===== src/rtl/rs_atl_pkg.sv =====
// Shared definitions for the RS syndrome block: FSM encoding and GF(2^M) helpers.
// Latency: n/a (elaboration-time constants and functions only).
// Backpressure: n/a.
package rs_atl_pkg;

  typedef enum logic [1:0] {
    ST_IDLE  = 2'd0,
    ST_ACCUM = 2'd1,
    ST_HOLD  = 2'd2
  } state_t;

  // Widest field the helper functions can describe.
  localparam int GF_MAX_M = 16;

  // Multiply a field element by alpha (one LFSR step) for a field of width m.
  function automatic logic [GF_MAX_M-1:0] gf_xtime(input logic [GF_MAX_M-1:0] a,
                                                   input int m, input int irrpol);
    logic [GF_MAX_M:0] t;
    t = {a, 1'b0};
    if (t[m]) t = t ^ (GF_MAX_M+1)'(irrpol);
    return t[GF_MAX_M-1:0];
  endfunction

  // Alpha-power table entry: alpha^k in the field generated by irrpol.
  function automatic logic [GF_MAX_M-1:0] gf_alpha_pow(input int k, input int m,
                                                       input int irrpol);
    logic [GF_MAX_M-1:0] v;
    int order;
    int e;
    order = (1 << m) - 1;
    e     = k % order;
    v     = GF_MAX_M'(1);
    for (int j = 0; j < e; j++) v = gf_xtime(v, m, irrpol);
    return v;
  endfunction

  // Exponent of the i-th generator root.
  function automatic int root_exp(input int i, input int genstart, input int rootspace);
    return genstart + i * rootspace;
  endfunction

endpackage


===== src/rtl/gf_mult_const.sv =====
// Multiplies a GF(2^M) symbol by the fixed constant alpha^K.
// Latency: combinational.
// Backpressure: none (pure datapath).
module gf_mult_const
  import rs_atl_pkg::*;
#(
  parameter int M      = 4,
  parameter int IRRPOL = 19,
  parameter int K      = 0
) (
  input  logic [M-1:0] a,
  output logic [M-1:0] y
);

  localparam logic [GF_MAX_M-1:0] C_FULL = gf_alpha_pow(K, M, IRRPOL);
  localparam logic [M-1:0]        C      = C_FULL[M-1:0];
  localparam logic [GF_MAX_M-1:0] P_FULL = GF_MAX_M'(IRRPOL);
  localparam logic [M-1:0]        POLY   = P_FULL[M-1:0];

  logic [M-1:0] shf;
  logic [M-1:0] prod;

  // Shift-and-add against the constant, reducing the shifted operand each step.
  always_comb begin
    prod = '0;
    shf  = a;
    for (int j = 0; j < M; j++) begin
      if (C[j]) prod = prod ^ shf;
      shf = {shf[M-2:0], 1'b0} ^ (shf[M-1] ? POLY : '0);
    end
    y = prod;
  end

endmodule


===== src/rtl/rs_syndrome_atl.sv =====
// Streaming RS syndrome calculator: Horner accumulation of up to CHECK syndromes per block.
// Latency: syn_val one cycle after the eop symbol is accepted.
// Backpressure: sink_ena drops while a result is held; held until source_ena=1.
module rs_syndrome_atl
  import rs_atl_pkg::*;
#(
  parameter int CHECK     = 6,
  parameter int M         = 4,
  parameter int IRRPOL    = 19,
  parameter int GENSTART  = 0,
  parameter int ROOTSPACE = 1,
  parameter int WIDE      = 3
) (
  input  logic               clk_int,
  input  logic               reset_int,
  input  logic               sink_val,
  input  logic               sink_sop,
  input  logic               sink_eop,
  input  logic [M-1:0]       rsin,
  input  logic [WIDE-1:0]    numcheck,
  output logic               sink_ena,
  input  logic               source_ena,
  output logic               syn_val,
  output logic [CHECK*M-1:0] syn,
  output logic               err_flag,
  output logic               proto_err
);

  // Count value of the 14th symbol for M=4: one more non-eop symbol overruns a codeword.
  localparam logic [M-1:0] CNT_LAST = {M{1'b1}} - M'(1);

  state_t          state, state_nxt;
  logic            accept;
  logic            do_load, do_step, do_clear, perr_nxt;
  logic [WIDE-1:0] nc_in, nc_lat;
  logic [CHECK-1:0] mask_in, mask_lat;
  logic [M-1:0]    count;
  logic [M-1:0]    acc [CHECK];
  logic [M-1:0]    mul [CHECK];

  assign accept = sink_val & sink_ena;

  // Out-of-range check counts fall back to the full CHECK syndromes.
  always_comb begin
    nc_in = numcheck;
    if (numcheck == '0 || int'(numcheck) > CHECK) nc_in = WIDE'(CHECK);
  end

  // Per-syndrome enables for the incoming and the latched check count.
  always_comb begin
    mask_in  = '0;
    mask_lat = '0;
    for (int i = 0; i < CHECK; i++) begin
      mask_in[i]  = (i < int'(nc_in));
      mask_lat[i] = (i < int'(nc_lat));
    end
  end

  for (genvar g = 0; g < CHECK; g++) begin : g_root
    gf_mult_const #(
      .M      (M),
      .IRRPOL (IRRPOL),
      .K      (root_exp(g, GENSTART, ROOTSPACE))
    ) u_mult (
      .a (acc[g]),
      .y (mul[g])
    );
  end

  // Next-state and datapath controls from the framing of the accepted symbol.
  always_comb begin
    state_nxt = state;
    do_load   = 1'b0;
    do_step   = 1'b0;
    do_clear  = 1'b0;
    perr_nxt  = 1'b0;
    case (state)
      ST_IDLE: begin
        if (accept) begin
          if (sink_sop) begin
            do_load   = 1'b1;
            state_nxt = sink_eop ? ST_HOLD : ST_ACCUM;
          end else begin
            perr_nxt = 1'b1;
          end
        end
      end
      ST_ACCUM: begin
        if (accept) begin
          if (sink_sop) begin
            perr_nxt  = 1'b1;
            do_load   = 1'b1;
            state_nxt = sink_eop ? ST_HOLD : ST_ACCUM;
          end else if (sink_eop) begin
            do_step   = 1'b1;
            state_nxt = ST_HOLD;
          end else if (count == CNT_LAST) begin
            perr_nxt  = 1'b1;
            do_clear  = 1'b1;
            state_nxt = ST_IDLE;
          end else begin
            do_step = 1'b1;
          end
        end
      end
      ST_HOLD: begin
        if (source_ena) state_nxt = ST_IDLE;
      end
      default: state_nxt = ST_IDLE;
    endcase
  end

  // State register.
  always_ff @(posedge clk_int or negedge reset_int) begin
    if (!reset_int) state <= ST_IDLE;
    else            state <= state_nxt;
  end

  // Registered handshake/status outputs, check-count latch and symbol counter.
  always_ff @(posedge clk_int or negedge reset_int) begin
    if (!reset_int) begin
      sink_ena  <= 1'b0;
      syn_val   <= 1'b0;
      proto_err <= 1'b0;
      nc_lat    <= '0;
      count     <= '0;
    end else begin
      sink_ena  <= (state_nxt != ST_HOLD);
      syn_val   <= (state_nxt == ST_HOLD);
      proto_err <= perr_nxt;
      if (do_load) begin
        nc_lat <= nc_in;
        count  <= M'(1);
      end else if (do_step) begin
        count <= count + M'(1);
      end else if (do_clear) begin
        count <= '0;
      end
    end
  end

  // Syndrome accumulators: load on sop, Horner step otherwise, unused slots forced to zero.
  always_ff @(posedge clk_int or negedge reset_int) begin
    if (!reset_int) begin
      for (int i = 0; i < CHECK; i++) acc[i] <= '0;
    end else begin
      for (int i = 0; i < CHECK; i++) begin
        if (do_load)       acc[i] <= mask_in[i]  ? rsin : '0;
        else if (do_step)  acc[i] <= mask_lat[i] ? (mul[i] ^ rsin) : '0;
        else if (do_clear) acc[i] <= '0;
      end
    end
  end

  // Pack S0 at the bottom of the result bus.
  always_comb begin
    syn = '0;
    for (int i = 0; i < CHECK; i++) syn[i*M +: M] = acc[i];
  end

  assign err_flag = |syn;

endmodule

===== config.mk =====
export PLATFORM = ihp-sg13g2
export DESIGN_NAME = rs_syndrome_atl
export DESIGN_NICKNAME = d
export VERILOG_FILES = /design/src/rtl/rs_atl_pkg.sv /design/src/rtl/gf_mult_const.sv /design/src/rtl/rs_syndrome_atl.sv
export SDC_FILE = /design/constraint.sdc
export NUM_CORES = 1
export LEC_CHECK = 0
export ABC_AREA = 1
export BUFFER_PORTS_ARGS = -buffer_cell sg13g2_buf_2
export CAP_MARGIN = 20
export CORE_MARGIN = 20
export CORE_UTILIZATION = 40
export CTS_CLUSTER_SIZE = 5
export DETAILED_ROUTE_END_ITERATION = 7
export HOLD_SLACK_MARGIN = 0.08
export PLACE_DENSITY_LB_ADDON = 0.05
export SETUP_SLACK_MARGIN = 0.2
export SLEW_MARGIN = 40
export SYNTH_ARGS = -nofsm -noshare
export SYNTH_HDL_FRONTEND = slang
export SYNTH_SLANG_ARGS = --single-unit

===== constraint.sdc =====
create_clock -name clk_int -period 1.75 [get_ports clk_int]
set_input_delay 0.0875 -clock clk_int [delete_from_list [all_inputs] [get_ports clk_int]]
set_output_delay 0.0875 -clock clk_int [all_outputs]
set_load 0.01 [all_outputs]

-- Yosys cells after proc, flatten, opt, wreduce, memory -nomap -nowiden
Cells that the tools add are included.
- input bits: 13
- output and inout bits: 28
- memories: 0
- register bits: 36
- bits in latches: 0
- ROM bits: 0
- memory bits (writable): 0
- $add $sub $neg: 1
- eq/ne operators: 5
- shift-type cells: 0
- magnitude comparators: 13
- multiplexer cells: 64
- div/mod/pow operators: 0
- multiply operators: 0
- bitwise gates (word level): 18
- reduce and logical (&&, ||, !) cells: 6
- operator list (cell ; count):
    4-bit two-way mux ; 27
    4-bit bitwise XOR ; 17
    2-bit two-way mux ; 17
    24-bit OR reduction ; 1
    1-bit two-way mux ; 17
    1-bit by 3-bit < comparator with 1-bit output (first input constant) ; 4
    2-bit by 3-bit < comparator with 1-bit output (first input constant) ; 4
    3-bit < comparator (first input constant) ; 4
    2-bit case mux with 3 select lines ; 1
    4-bit by 1-bit adder with 4-bit output (second input constant) ; 1
    2-bit == test (second input constant) ; 2
    4-bit == test (second input constant) ; 1
    3-bit > comparator (second input constant) ; 1
    3-bit logical NOT ; 1
    3-bit two-way mux ; 1
    3-bit nonzero test ; 1
    2-bit by 1-bit == test with 1-bit output (second input constant) ; 1
    2-bit logical NOT ; 1
    2-bit inequality test (second input constant) ; 1
    1-bit case mux with 2 select lines ; 1
    2-bit OR reduction ; 1
    1-bit bitwise AND ; 1
    1-bit logical OR ; 1

-- Logic depth before layout (Yosys ltp)
Gate-level depths: netlist of run 1.
- word-level depth: 10
- gate-level depth with buffers: 9
- gate-level depth less buffers: 8

-- Cells and area by module
A second synthesis of run 1 with hierarchy kept.
- cells, all modules: 289
- area total of the unflattened synthesis: 4018.9 um^2
- by module, submodules not included (module ; cells an instance ; area each (um^2) ; times used ; sequential area each (um^2)):
    rs_syndrome_atl ; 249 ; 3643.3 ; 1 ; 1714.6
    gf_mult_const (g_root[5].u_mult) ; 12 ; 112.5 ; 1 ; 0.0
    gf_mult_const (g_root[4].u_mult) ; 12 ; 103.4 ; 1 ; 0.0
    gf_mult_const (g_root[3].u_mult) ; 4 ; 50.8 ; 1 ; 0.0
    gf_mult_const (g_root[2].u_mult) ; 4 ; 43.5 ; 1 ; 0.0
    gf_mult_const (g_root[1].u_mult) ; 4 ; 36.3 ; 1 ; 0.0
    gf_mult_const (g_root[0].u_mult) ; 4 ; 29.0 ; 1 ; 0.0

-- Least setup slack after synthesis of run 1
OpenSTA, ideal clock, no wires.
- path kind: register to register
- start: register state[1]
- end: register acc, in the netlist syn[21]
- data required time: 1.631 ns
- buffers on the path: 1
- period minus slack after synthesis: 0.925 ns
- cell stages (with the launch flop): 9
- path slack: 0.825 ns
- arrival time: 0.806 ns
- cell sequence: dfrbpq_1 > inv_1 > nand2_2 > nor3_2 > nand2_2 > nor2b_2 > buf_8 > nand3_1 > nand3_1
- word-level cells in the longest chain between the ends: 4
- elaborated cells on any way between the ends: 9
- those cells by class: eq/ne: 1; mux: 5; reduce/logical: 3
- RTL lines (element ; line ; RTL):
    from (decl) ; rs_syndrome_atl.sv:32 ; state_t state, state_nxt;
    from (signal assigned) ; rs_syndrome_atl.sv:116 ; else state <= state_nxt;
    2-bit by 1-bit == test with 1-bit output / 2-bit logical NOT (equally long branches) ; rs_syndrome_atl.sv:77 ; case (state)
    2-bit OR reduction (no source line) / 1-bit two-way mux (equally long branches) ; -- ;
    1-bit two-way mux / 4-bit two-way mux (equally long branches) ; -- ;
    3-bit nonzero test (no source line) / 4-bit two-way mux (equally long branches) ; -- ;
    to (signal, indexed assignment) ; rs_syndrome_atl.sv:148 ; if (do_load) acc[i] <= mask_in[i] ? rsin : '0;
    to (signal, indexed assignment) ; rs_syndrome_atl.sv:149 ; else if (do_step) acc[i] <= mask_lat[i] ? (mul[i] ^ rsin) : '0;
    to (decl) ; rs_syndrome_atl.sv:38 ; logic [M-1:0] acc [CHECK];
Several ways; a longest one is shown, not always the timed one.
A chain may end at the register's enable or synchronous reset.

-- Worst setup path after layout of run 1
- start: input port sink_sop
- end: register acc, in the netlist syn[18]
- word-level cells in the longest chain between the ends: 5
- elaborated cells on any way between the ends: 12
- those cells by class: mux: 11; reduce/logical: 1
- RTL lines (element ; line ; RTL):
    from (decl) ; rs_syndrome_atl.sv:17 ; input logic sink_sop,
    1-bit two-way mux ; rs_syndrome_atl.sv:90 ; if (sink_sop) begin
    1-bit two-way mux ; rs_syndrome_atl.sv:89 ; if (accept) begin
    1-bit two-way mux ; rs_syndrome_atl.sv:77 ;
    4-bit two-way mux ; rs_syndrome_atl.sv:149 ;
    4-bit two-way mux ; rs_syndrome_atl.sv:148 ;
Several ways; a longest one is shown, not always the timed one.

==> results.txt, run 1 <==
----------------------------------------------------
[Outcome]
  Result of the run ... finished, final reports clean

[Worst setup path]
  Worst flop-to-flop path startpoint ... state[0]
  Endpoint of the most critical register-to-register path ... syn[18]
  Highest fanout seen on the critical path ... 8
  Depth of the worst register-to-register path ... 5
  Register-to-register path setup slack ... 0.59 ns
  Start-to-end type of the worst setup path ... primary input to flip-flop
  Element type at the critical path start ... primary input
  Worst EP required ... 1.87 ns
  Launch point of the worst path ... sink_sop
  Signal arrival time at the worst endpoint ... 1.37 ns
  Destination of the critical timing path ... syn[18]
  Sort of element at the end of the critical path ... flip-flop

[Timing]
  Count of final hold-check violations ... 0
  Slew at the pin with the worst max-slew slack ... 0.293 ns
  Setup repair after global routing missed its margin ... no
  Final max-slew violation count ... 0
  Sum of negative setup slack ... 0 ns
  Number of max-fanout violations in the final report ... 0
  Final critical-path required period ... 1.26 ns
  Slew margin rel. ... 88.3%
  Ratio of final minimum period to clock period ... 71.7%
  Largest clock skew in the final design ... 0.00632 ns
  Final-report setup violation count ... 0
  Worst slack on hold paths ... 0.0932 ns
  Maximum clock frequency ... 797 MHz

[Floorplan]
  Number of placed I/O pins ... 41
  Floorplan Core Area ... 0.00930 mm²
  Number of cell rows ... 25
  Floorplan die height ... 139 µm
  Die outline area ... 0.0192 mm²
  Initial cell density of the core ... 41.8%
  X dimension of the die ... 139 µm
  N_taps ... 0

[CTS]
  Inserted Clock Buffers ... 9
  Max Buffers Root-to-Sink ... 2
  Source-to-sink clock delay at the later pin of the worst-skew pair ... 0.23 ns
  Clock sink total ... 35
  CTS H-tree lvls ... 3
  # Post-CTS Setup Buffers ... 0
  Clock-pin slew on the worst setup and hold paths ... 0.05 ns
  Clk Tree Root Cell ... sg13g2_buf_4
  Number of gates resized after CTS ... 0
  CTS Hold Buffers Added ... 2
  TritonCTS clock tree ... built

[Layout]
  # diodes ... 0
  Final non-filler cell area ... 0.00443 mm²
  Fillers ... 594
  Layout overhead on the synthesized area ... 14.1%
  Footprint of the multi-input gates ... 0.00193 mm²
  Share of layout cells above drive strength 1 ... 20.1%
  Number of nets at the end of the flow ... 338
  Area used by sequential logic in the layout ... 0.00171 mm²

[Synth]
  Cell taking the most area after synthesis ... sg13g2_dfrbpq_1
  Proportion of netlist area held by the largest area contributor ... 44.1%
  Synthesized netlist net count ... 284
  Post-synthesis sequential element count ... 35
  Number of warnings reported in the yosys synthesis log ... 1
  Dominant cell by count in the synthesized netlist ... sg13g2_nand2_1
  Top flip-flop cell by instance count after synthesis ... sg13g2_dfrbpq_1
  Top post-synthesis cells by area ... sg13g2_dfrbpq_1 (44%), sg13g2_nand2_1 (13%), sg13g2_xnor2_1 (10%)
  Syn Inst Count ... 271
  Cell types with the highest counts after synthesis ... sg13g2_nand2_1 (70), sg13g2_nand3_1 (37), sg13g2_dfrbpq_1 (35)
  Synth Cell Area ... 0.00389 mm²
  Syn avg cell area ... 14.3 µm²
  Part of the Yosys area used for sequential elements ... 44.1%
  Count of cell types in the netlist ... 21

[GRT]
  Initial antenna violation count ... 0
  Remaining Overflow, GRT ... 0
  Wire length of the first global-routing pass ... 12.5 mm
  Maximum number of pins on one net before global-route repair ... 9
  Overall Global Routing Usage ... 6.06%
  Via count of the first global-routing pass ... 1865

[Place]
  Placed cell areas ... 0.00424 mm²
  DP Wirelength ... 6.09 mm
  Gpl congestion ... 0.506
  Buffers on Ports ... 40

[Routing]
  Post-Route WL ... 8.09 mm
  Number of vias after detailed routing ... 1815
  Final routed DRC violation total ... 0
  Routed via count divided by cell count ... 5.53
  WL per Instance ... 24.7 µm
  Number of iterations in the first detailed-routing pass ... 4
  Residual antenna-violating net count after detailed routing ... 0
  Initial drt markers ... 75

[Min path]
  Min-delay worst type ... primary input to flip-flop

[Power and ir drop]
  Worst supply voltage drop on vdd ... 5.30 mV
  Leakage ... 319 nW
  Power density over the cells ... 632 mW/mm²

[Run]
  Maxcap violations ... 0

----------------------------------------------------
[placed cells by master (no fill, tap or decap), drive strengths merged]
master / count
nor3: 1
nor2b: 2
nor4: 5
dfrbpq: 35
nand2: 74
nand3: 37
a21oi: 8
inv: 34
nand2b: 2
dlygate4sd3: 2
nor2: 16
a221oi: 1
xnor2: 27
xor2: 13
a22oi: 2
o21ai: 11
buf: 58
[logic make-up (layout without fill, tap and decap cells)]
family | Yosys count | after routing | synth area share [%]
simple gates | 137 | 137 | 29.4
xor+xnor | 40 | 40 | 14.9
buf+inv | 37 | 94 | 6.16
flops | 35 | 35 | 44.1
compound gates | 22 | 22 | 5.37
[through the flow]
stage	utilization [%]	std cells	setup WS, ns	power, mW
2_1_floorplan	-	271	0.825	2.11
3_3_place_gp	45.6	312	0.619	2.43
3_5_place_dp	45.6	312	0.590	2.42
4_1_cts	47.7	328	0.496	2.84
5_1_grt	47.7	328	0.385	2.98
6_report	47.7	328	0.495	2.80
[layer usage]
| metal | GRT usage (%) | up-vias | routed length (µm) |
|---|---|---|---|
| Metal1 | - | 1000 | - |
| Metal2 | 14.9 | 805 | 4270 |
| Metal3 | 9.94 | 10 | 3780 |
| Metal4 | 0 | 0 | 40 |
| Metal5 | 0 | - | 0 |
[critical path, cell delays in order]
cell                  delay, ns
sg13g2_dlygate4sd3_1       0.36
sg13g2_buf_2               0.10
sg13g2_o21ai_1             0.23
sg13g2_buf_1               0.24
sg13g2_buf_1               0.22
sg13g2_nand2_1             0.08
sg13g2_nand3_1             0.05
[how the worst min path moves through the flow]
stage,end,from,depth (start not counted),slack (ns)
6_report,nc_lat[0],numcheck[1],4,0.09
5_1_grt,nc_lat[0],numcheck[1],4,0.08
4_1_cts,nc_lat[0],numcheck[1],4,0.08
3_5_place_dp,sink_ena,sink_eop,2,0.28
3_3_place_gp,sink_ena,sink_eop,2,0.28
2_1_floorplan,proto_err,sink_sop,1,0.17
[report_power, final]
part           switching, mW  internal (mW)
registers              0.189           1.42
logic                  0.388          0.401
clock network          0.210          0.197
total                  0.788           2.02
[layout make-up]
type,instances,share of cell area (%)
clock buffers,9,2.95
clock inverters,5,0.614
inverters,29,3.64
multi-input cells,199,43.6
flip-flops and latches,35,38.7
repair buffers,51,10.6
[sequential cells by signal (all words and copies together), names as in the netlist]
register	cells
count	4
nc_lat	3
proto_err	1
sink_ena	1
state	2
syn	24
(Power assumes the default switching activity.)
==> run 2: changes to the inputs <==
Settings changed: ABC_AREA 1 to 0.
Clock period 1.75 ns to 1.1 ns, I/O delays scaled along.
==> results.txt, run 2 <==
----------------------------------------------------
[Outcome]
  Result of the run ... finished, final reports clean

[Floorplan]
  Number of placed I/O pins ... 41 (unchanged)
  X dimension of the die ... 138 µm (-0.77%)
  Floorplan Core Area ... 0.00916 mm² (-1.5%)
  Floorplan die height ... 138 µm (-0.77%)
  Initial cell density of the core ... 41.5% (-0.29 points)
  N_taps ... 0 (unchanged)
  Die outline area ... 0.0189 mm² (-1.5%)
  Number of cell rows ... 25 (unchanged)

[GRT]
  Initial antenna violation count ... 0 (unchanged)
  Maximum number of pins on one net before global-route repair ... 9 (unchanged)
  Via count of the first global-routing pass ... 2269 (+22%)
  Remaining Overflow, GRT ... 0 (unchanged)
  Wire length of the first global-routing pass ... 15.1 mm (+21%)
  Overall Global Routing Usage ... 7.18% (+1.1 points)

[Routing]
  Final routed DRC violation total ... 0 (unchanged)
  WL per Instance ... 26.9 µm (+9.2%)
  Number of iterations in the first detailed-routing pass ... 4 (unchanged)
  Number of vias after detailed routing ... 2205 (+21%)
  Routed via count divided by cell count ... 5.85 (+5.7%)
  Initial drt markers ... 130 (+73%)
  Post-Route WL ... 10.2 mm (+26%)
  Residual antenna-violating net count after detailed routing ... 0 (unchanged)

[Layout]
  Fillers ... 515 (-13%)
  Footprint of the multi-input gates ... 0.00214 mm² (+11%)
  Area used by sequential logic in the layout ... 0.00175 mm² (+1.9%)
  Most common cell after layout, fill and taps aside ... sg13g2_buf_1
  # diodes ... 0 (unchanged)
  Share of layout cells above drive strength 1 ... 34.0% (+14 points)
  Max reg flops ... 24 (unchanged)
  Number of nets at the end of the flow ... 387 (+14%)
  Layout overhead on the synthesized area ... 43.6%
  Leading cell types in the layout, fill and taps excluded ... sg13g2_buf_1 (52), sg13g2_buf_2 (49), sg13g2_o21ai_1 (35), sg13g2_xnor2_1 (22), sg13g2_a22oi_1 (19)
  Fin cells ... 377 (+15%)

[Place]
  Placed cells ... 323 (+3.5%)
  DP Wirelength ... 7.30 mm (+20%)
  Worst slack at placement ... 0.0392 ns (-0.551 ns)
  Gpl congestion ... 0.496 (-2.1%)
  Buffers on Ports ... 40 (unchanged)

[Worst setup path]
  Register-to-register path setup slack ... 0.06 ns (-0.53 ns)
  Worst EP required ... 1.21 ns (-0.66 ns)
  Worst flop-to-flop path startpoint ... state[1]
  Sort of element at the end of the critical path ... flip-flop
  Signal arrival time at the worst endpoint ... 1.15 ns (-0.22 ns)
  Depth of the worst register-to-register path ... 6 (+1)
  Element type at the critical path start ... flip-flop
  Endpoint of the most critical register-to-register path ... syn[12]
  Highest fanout seen on the critical path ... 7 (-1)
  Start-to-end type of the worst setup path ... flip-flop to flip-flop

[Timing]
  Slew margin rel. ... 90.7% (+2.4 points)
  Final max-slew violation count ... 0 (unchanged)
  Final critical-path required period ... 1.04 ns
  Setup repair after global routing missed its margin ... yes
  Worst setup margin ... 0.0606 ns (-0.434 ns)
  Number of max-fanout violations in the final report ... 0 (unchanged)
  Slew at the pin with the worst max-slew slack ... 0.233 ns (-0.0599 ns)
  Final-report setup violation count ... 0 (unchanged)
  Ratio of final minimum period to clock period ... 94.5%
  Largest clock skew in the final design ... 0.00723 ns (+0.000908 ns)
  Count of final hold-check violations ... 0 (unchanged)
  Maximum clock frequency ... 962 MHz
  Sum of negative setup slack ... 0 ns (unchanged)

[Power and ir drop]
  Seq pwr share ... 51.1% (-6.2 points)
  Clock Power Share ... 11.6% (-2.9 points)
  Switching pwr ... 1.74 mW (+120%)
  Worst supply voltage drop on vdd ... 10.7 mV (+100%)
  Portion of total power attributed to combinational logic ... 37.3% (+9.2 points)
  Leakage ... 265 nW (-17%)
  Net switching share of the total power ... 31.4% (+3.3 points)
  Power density over the cells ... 1010 mW/mm² (+60%)
  Internal power of the cells ... 3.80 mW (+88%)

[Synth]
  Area fraction in compound gates after synthesis ... 17.4% (+12 points)
  Cell types with the highest counts after synthesis ... sg13g2_dfrbpq_1 (35), sg13g2_o21ai_1 (35), sg13g2_xnor2_1 (22)
  Count of cell types in the netlist ... 25 (+19%)
  Cell taking the most area after synthesis ... sg13g2_dfrbpq_1
  Syn Inst Count ... 249 (-8.1%)
  Post-synthesis mux area share ... 0% (unchanged)
  Top post-synthesis cells by area ... sg13g2_dfrbpq_1 (45%), sg13g2_xnor2_1 (8.4%), sg13g2_o21ai_1 (8.4%)
  Part of the Yosys area used for sequential elements ... 45.1% (+0.98 points)
  XOR/XNOR share of the synthesized area ... 12.2% (-2.7 points)
  Simple-gate area share of the yosys netlist ... 21.1% (-8.3 points)
  Post-synthesis sequential element count ... 35 (unchanged)
  Proportion of netlist area held by the largest area contributor ... 45.1% (+0.98 points)
  Syn avg cell area ... 15.3 µm² (+6.5%)
  Main combinational cell family by area after synthesis ... simple AND/OR/NAND/NOR gates
  Top flip-flop cell by instance count after synthesis ... sg13g2_dfrbpq_1
  Synthesized netlist net count ... 262 (-7.7%)
  Number of warnings reported in the yosys synthesis log ... 1 (unchanged)
  Synth Cell Area ... 0.00380 mm² (-2.1%)

[Min path]
  Hold Startpoint ... numcheck[1]
  Cell depth of the worst hold path ... 4 (unchanged)
  Terminating pin of the worst hold path ... nc_lat[0]
  Min-delay worst type ... primary input to flip-flop

[CTS]
  Source-to-sink clock delay at the later pin of the worst-skew pair ... 0.23 ns (about the same)
  Clk Tree Root Cell ... sg13g2_buf_4
  Max Buffers Root-to-Sink ... 2 (unchanged)
  Clock sink total ... 35 (unchanged)
  TritonCTS clock tree ... built
  Clock-pin slew on the worst setup and hold paths ... 0.04 ns (about the same)
  Inserted Clock Buffers ... 9 (unchanged)
  CTS H-tree lvls ... 3 (unchanged)

[Run]
  Maxcap violations ... 0 (unchanged)

----------------------------------------------------
## run 2: through the flow
stage	hold slack [ns]	cell area (µm²)	util, %	power, mW
after floorplan	0.143	3880	-	3.78
after global placement	0.253	4510	49.2	4.51
after detailed placement	0.251	4510	49.2	4.52
after CTS	0.0811	5150	56.2	5.35
after global routing	0.0929	5460	59.6	5.83
final	0.0973	5460	59.6	5.54
## run 2: metal layers
layer   wire [µm]  vias to the layer above  share of wire [%]  GRT usage, %
Metal4        365                        5                3.6             0
Metal3       4620                       57                 45          11.8
Metal1          -                     1163                  -             -
Metal5         34                        -               0.33        0.0933
Metal2       5140                      980                 51          17.5
## run 2: final cells by class
class                           count  share of cell area, %
Sequential cell                    35                   32.0
Inverter                           14                   1.43
Multi-Input combinational cell    190                   39.2
Timing Repair Buffer              124                   24.5
Clock inverter                      5                  0.499
Clock buffer                        9                   2.39
## run 2: how the worst max path moves through the flow
stage | cells past startpoint | slack [ns] | to | start
final | 6 | 0.06 | syn[12] | state[1]
after global routing | 6 | -0.007 | syn[12] | sink_ena
after CTS | 6 | 0.07 | syn[23] | sink_ena
after detailed placement | 6 | 0.04 | syn[23] | state[0]
after global placement | 6 | 0.04 | syn[4] | sink_ena
after floorplan | 5 | 0.01 | syn[20] | state[1]
## run 2: timing repair
item	4_1_cts	5_1_grt
setup buffers	17	18
hold buffers	5	0
resized for setup	41	31
endpoints found under the hold margin	9	0
pin swaps	16	16
endpoints found under the setup margin	32	34
## run 2: logic make-up (layout without fill, tap and decap cells)
kind of cell	count (synthesis)	count (layout)
AO/OA/AOI/OAI	69	69
buffers and inverters	24	152
XOR/XNOR	32	32
flip-flops	35	35
AND/OR/NAND/NOR	89	89
## run 2: critical path: stages (launching register included)
cell and delay, ns:
sg13g2_dfrbpq_2 0.19, sg13g2_nand3b_1 0.13, sg13g2_nand2b_2 0.15, sg13g2_nor2_2 0.14, sg13g2_buf_8 0.12, sg13g2_nand4_1 0.14, sg13g2_nand3_1 0.06
## run 2: power by group through the flow
stage / combinational, mW / clock, mW / sequential, mW
floorplan: 0.965 / 0 / 2.82
global placement: 1.70 / 0 / 2.81
detailed placement: 1.71 / 0 / 2.81
CTS: 1.89 / 0.647 / 2.81
global route: 2.27 / 0.694 / 2.87
finish: 2.07 / 0.642 / 2.83
==> run 3: changes to the inputs <==
Settings changed: RECOVER_POWER from default to 25, REMOVE_ABC_BUFFERS from default to 1.
==> results.txt, run 3 (same netlist as run 2, synthesis figures left out) <==
----------------------------------------------------
[Outcome]
  Result of the run ... finished, final reports clean

[Place]
  Worst slack at placement ... -0.0307 ns (-0.0700 ns)
  Gpl congestion ... 0.523 (+5.5%)
  Buffers on Ports ... 40 (unchanged)
  DP Wirelength ... 6.92 mm (-5.2%)

[CTS]
  Clock-pin slew on the worst setup and hold paths ... 0.04 ns (about the same)
  Clock sink total ... 35 (unchanged)
  Inserted Clock Buffers ... 9 (unchanged)
  Source-to-sink clock delay at the later pin of the worst-skew pair ... 0.23 ns (about the same)
  TritonCTS clock tree ... built
  CTS H-tree lvls ... 3 (unchanged)
  Max Buffers Root-to-Sink ... 2 (unchanged)
  Clk Tree Root Cell ... sg13g2_buf_4

[Worst setup path]
  Start-to-end type of the worst setup path ... flip-flop to primary output
  Depth of the worst register-to-register path ... 5 (-1)
  Element type at the critical path start ... flip-flop
  Signal arrival time at the worst endpoint ... 0.99 ns (-0.16 ns)
  Worst EP required ... 1.04 ns (-0.17 ns)
  Highest fanout seen on the critical path ... 6 (-1)
  Sort of element at the end of the critical path ... primary output

[Power and ir drop]
  Power density over the cells ... 1020 mW/mm² (+0.81%)
  Power consumption ... 5.58 mW (+0.74%)
  Leakage ... 265 nW (+0.21%)
  Net switching share of the total power ... 31.0% (-0.37 points)
  Worst supply voltage drop on vdd ... 21.2 mV (+98%)
  Switching pwr ... 1.73 mW (-0.45%)
  Portion of total power attributed to combinational logic ... 38.4% (+1.1 points)
  Seq pwr share ... 50.2% (-0.9 points)
  Clock Power Share ... 11.4% (-0.2 points)
  Internal power of the cells ... 3.85 mW (+1.3%)

[Run]
  Maxcap violations ... 0 (unchanged)

[Timing]
  Slew margin rel. ... 90.3% (-0.41 points)
  Sum of negative setup slack ... 0 ns (unchanged)
  Final max-slew violation count ... 0 (unchanged)
  Final critical-path required period ... 1.05 ns (+0.00703 ns)
  Slew at the pin with the worst max-slew slack ... 0.244 ns (+0.0103 ns)
  Ratio of final minimum period to clock period ... 95.1% (+0.64 points)
  Maximum clock frequency ... 956 MHz (-0.67%)
  Count of final hold-check violations ... 0 (unchanged)
  Final-report setup violation count ... 0 (unchanged)
  Setup repair after global routing missed its margin ... yes
  Number of max-fanout violations in the final report ... 0 (unchanged)
  Worst slack on hold paths ... 0.110 ns (+0.0131 ns)
  Worst setup margin ... 0.0536 ns (-0.00703 ns)
  Largest clock skew in the final design ... 0.00876 ns (+0.00153 ns)

[GRT]
  Maximum number of pins on one net before global-route repair ... 9 (unchanged)
  Wire length of the first global-routing pass ... 14.6 mm (-3.5%)
  Remaining Overflow, GRT ... 0 (unchanged)
  Overall Global Routing Usage ... 6.96% (-0.22 points)
  Via count of the first global-routing pass ... 2173 (-4.2%)
  Initial antenna violation count ... 0 (unchanged)

[Floorplan]
  Floorplan Core Area ... 0.00916 mm² (unchanged)
  Die outline area ... 0.0189 mm² (unchanged)
  N_taps ... 0 (unchanged)
  Initial cell density of the core ... 41.5% (unchanged)
  Number of placed I/O pins ... 41 (unchanged)
  Floorplan die height ... 138 µm (unchanged)
  Number of cell rows ... 25 (unchanged)
  X dimension of the die ... 138 µm (unchanged)

[Min path]
  Cell depth of the worst hold path ... 4 (unchanged)
  Min-delay worst type ... primary input to flip-flop

[Routing]
  Detail Route Metal4 WL ... 435 µm (+19%)
  Final routed DRC violation total ... 0 (unchanged)
  Post-Route WL ... 10.0 mm (-1.3%)
  Routed via count divided by cell count ... 6.06 (+3.6%)
  WL per Instance ... 27.2 µm (+0.89%)
  Routed length on Metal3 ... 4.23 mm (-8.3%)
  Number of vias after detailed routing ... 2236 (+1.4%)
  Initial drt markers ... 130 (unchanged)
  Number of iterations in the first detailed-routing pass ... 4 (unchanged)
  Residual antenna-violating net count after detailed routing ... 0 (unchanged)
  Wire length the detailed router placed on Metal2 ... 5.32 mm (+3.4%)

[Layout]
  Layout overhead on the synthesized area ... 43.5% (about the same)
  Max reg flops ... 24 (unchanged)
  Leading cell types in the layout, fill and taps excluded ... sg13g2_buf_1 (48), sg13g2_buf_2 (40), sg13g2_o21ai_1 (35), sg13g2_dfrbpq_1 (23), sg13g2_xnor2_1 (22)
  Footprint of the multi-input gates ... 0.00216 mm² (+0.76%)
  Fillers ... 518 (+0.58%)
  Most common cell after layout, fill and taps aside ... sg13g2_buf_1
  Number of nets at the end of the flow ... 379 (-2.1%)
  Area used by sequential logic in the layout ... 0.00174 mm² (-0.62%)
  Post-route core utilization ... 59.5% (about the same)
  Share of layout cells above drive strength 1 ... 32.8% (-1.2 points)
  # diodes ... 0 (unchanged)

----------------------------------------------------
-- run 3: changes by cell type in the layout (fill, tap and decap cells not counted), moves of 2 or more --
cell	before	now
sg13g2_a21oi_1	12	9
sg13g2_dfrbpq_2	18	12
sg13g2_buf_2	49	40
sg13g2_a21oi_2	3	6
sg13g2_buf_8	12	15
sg13g2_nand2b_1	4	6
sg13g2_nand2b_2	3	1
sg13g2_dfrbpq_1	17	23
sg13g2_buf_1	52	48
-- run 3: timing repair --
action                                  in CTS  in global routing
hold endpoints to repair                     7                  0
setup buffers                               22                  6
pin swaps                                   42                 25
gates resized for setup                     65                 30
endpoints found under the setup margin      33                 35
hold buffers                                 6                  0
-- run 3: worst max-delay path, stage by stage (launching register included) --
cell and delay, ns:
sg13g2_dfrbpq_2 0.22, sg13g2_nor4_2 0.16, sg13g2_and4_1 0.20, sg13g2_nand3_1 0.08, sg13g2_buf_2 0.10
-- run 3: stage by stage --
stage / area [µm²] / instances
6_report: 5460 / 369
4_1_cts: 5220 / 363
3_3_place_gp: 4440 / 321
5_1_grt: 5460 / 369
3_5_place_dp: 4440 / 321
2_1_floorplan: 3720 / 239
-- run 3: layer usage --
metal	global-route usage, %	vias up	part of all wire, %
Metal1	-	1149	-
Metal2	18.1	1019	53
Metal3	10.7	66	42
Metal4	0	2	4.3
Metal5	0	-	0.43
-- run 3: power by group through the flow --
stage	combinational, mW	sequential [mW]	clock (mW)
2_1_floorplan	0.887	2.81	0
3_3_place_gp	1.72	2.78	0
3_5_place_dp	1.72	2.78	0
4_1_cts	2.01	2.80	0.653
5_1_grt	2.34	2.85	0.701
6_report	2.14	2.80	0.635
-- run 3: worst paths after layout --
kind                        endpoint  slack, ns        start
max reg2reg                  syn[18]       0.05     state[0]
min in group asynchronous    syn[17]       0.50    reset_int
min                        nc_lat[0]       0.11  numcheck[1]
max                         err_flag       0.05      syn[14]
min reg2reg                nc_lat[0]       0.33    nc_lat[0]
max in group asynchronous    syn[22]       0.20    reset_int
-- run 3: area by class of cell --
type,instances,share of cell area (%)
Multi-Input combinational cell,190,39.5
Sequential cell,35,31.8
Timing Repair Buffer,116,24.3
Clock buffer,9,2.39
Inverter,14,1.43
Clock inverter,5,0.499
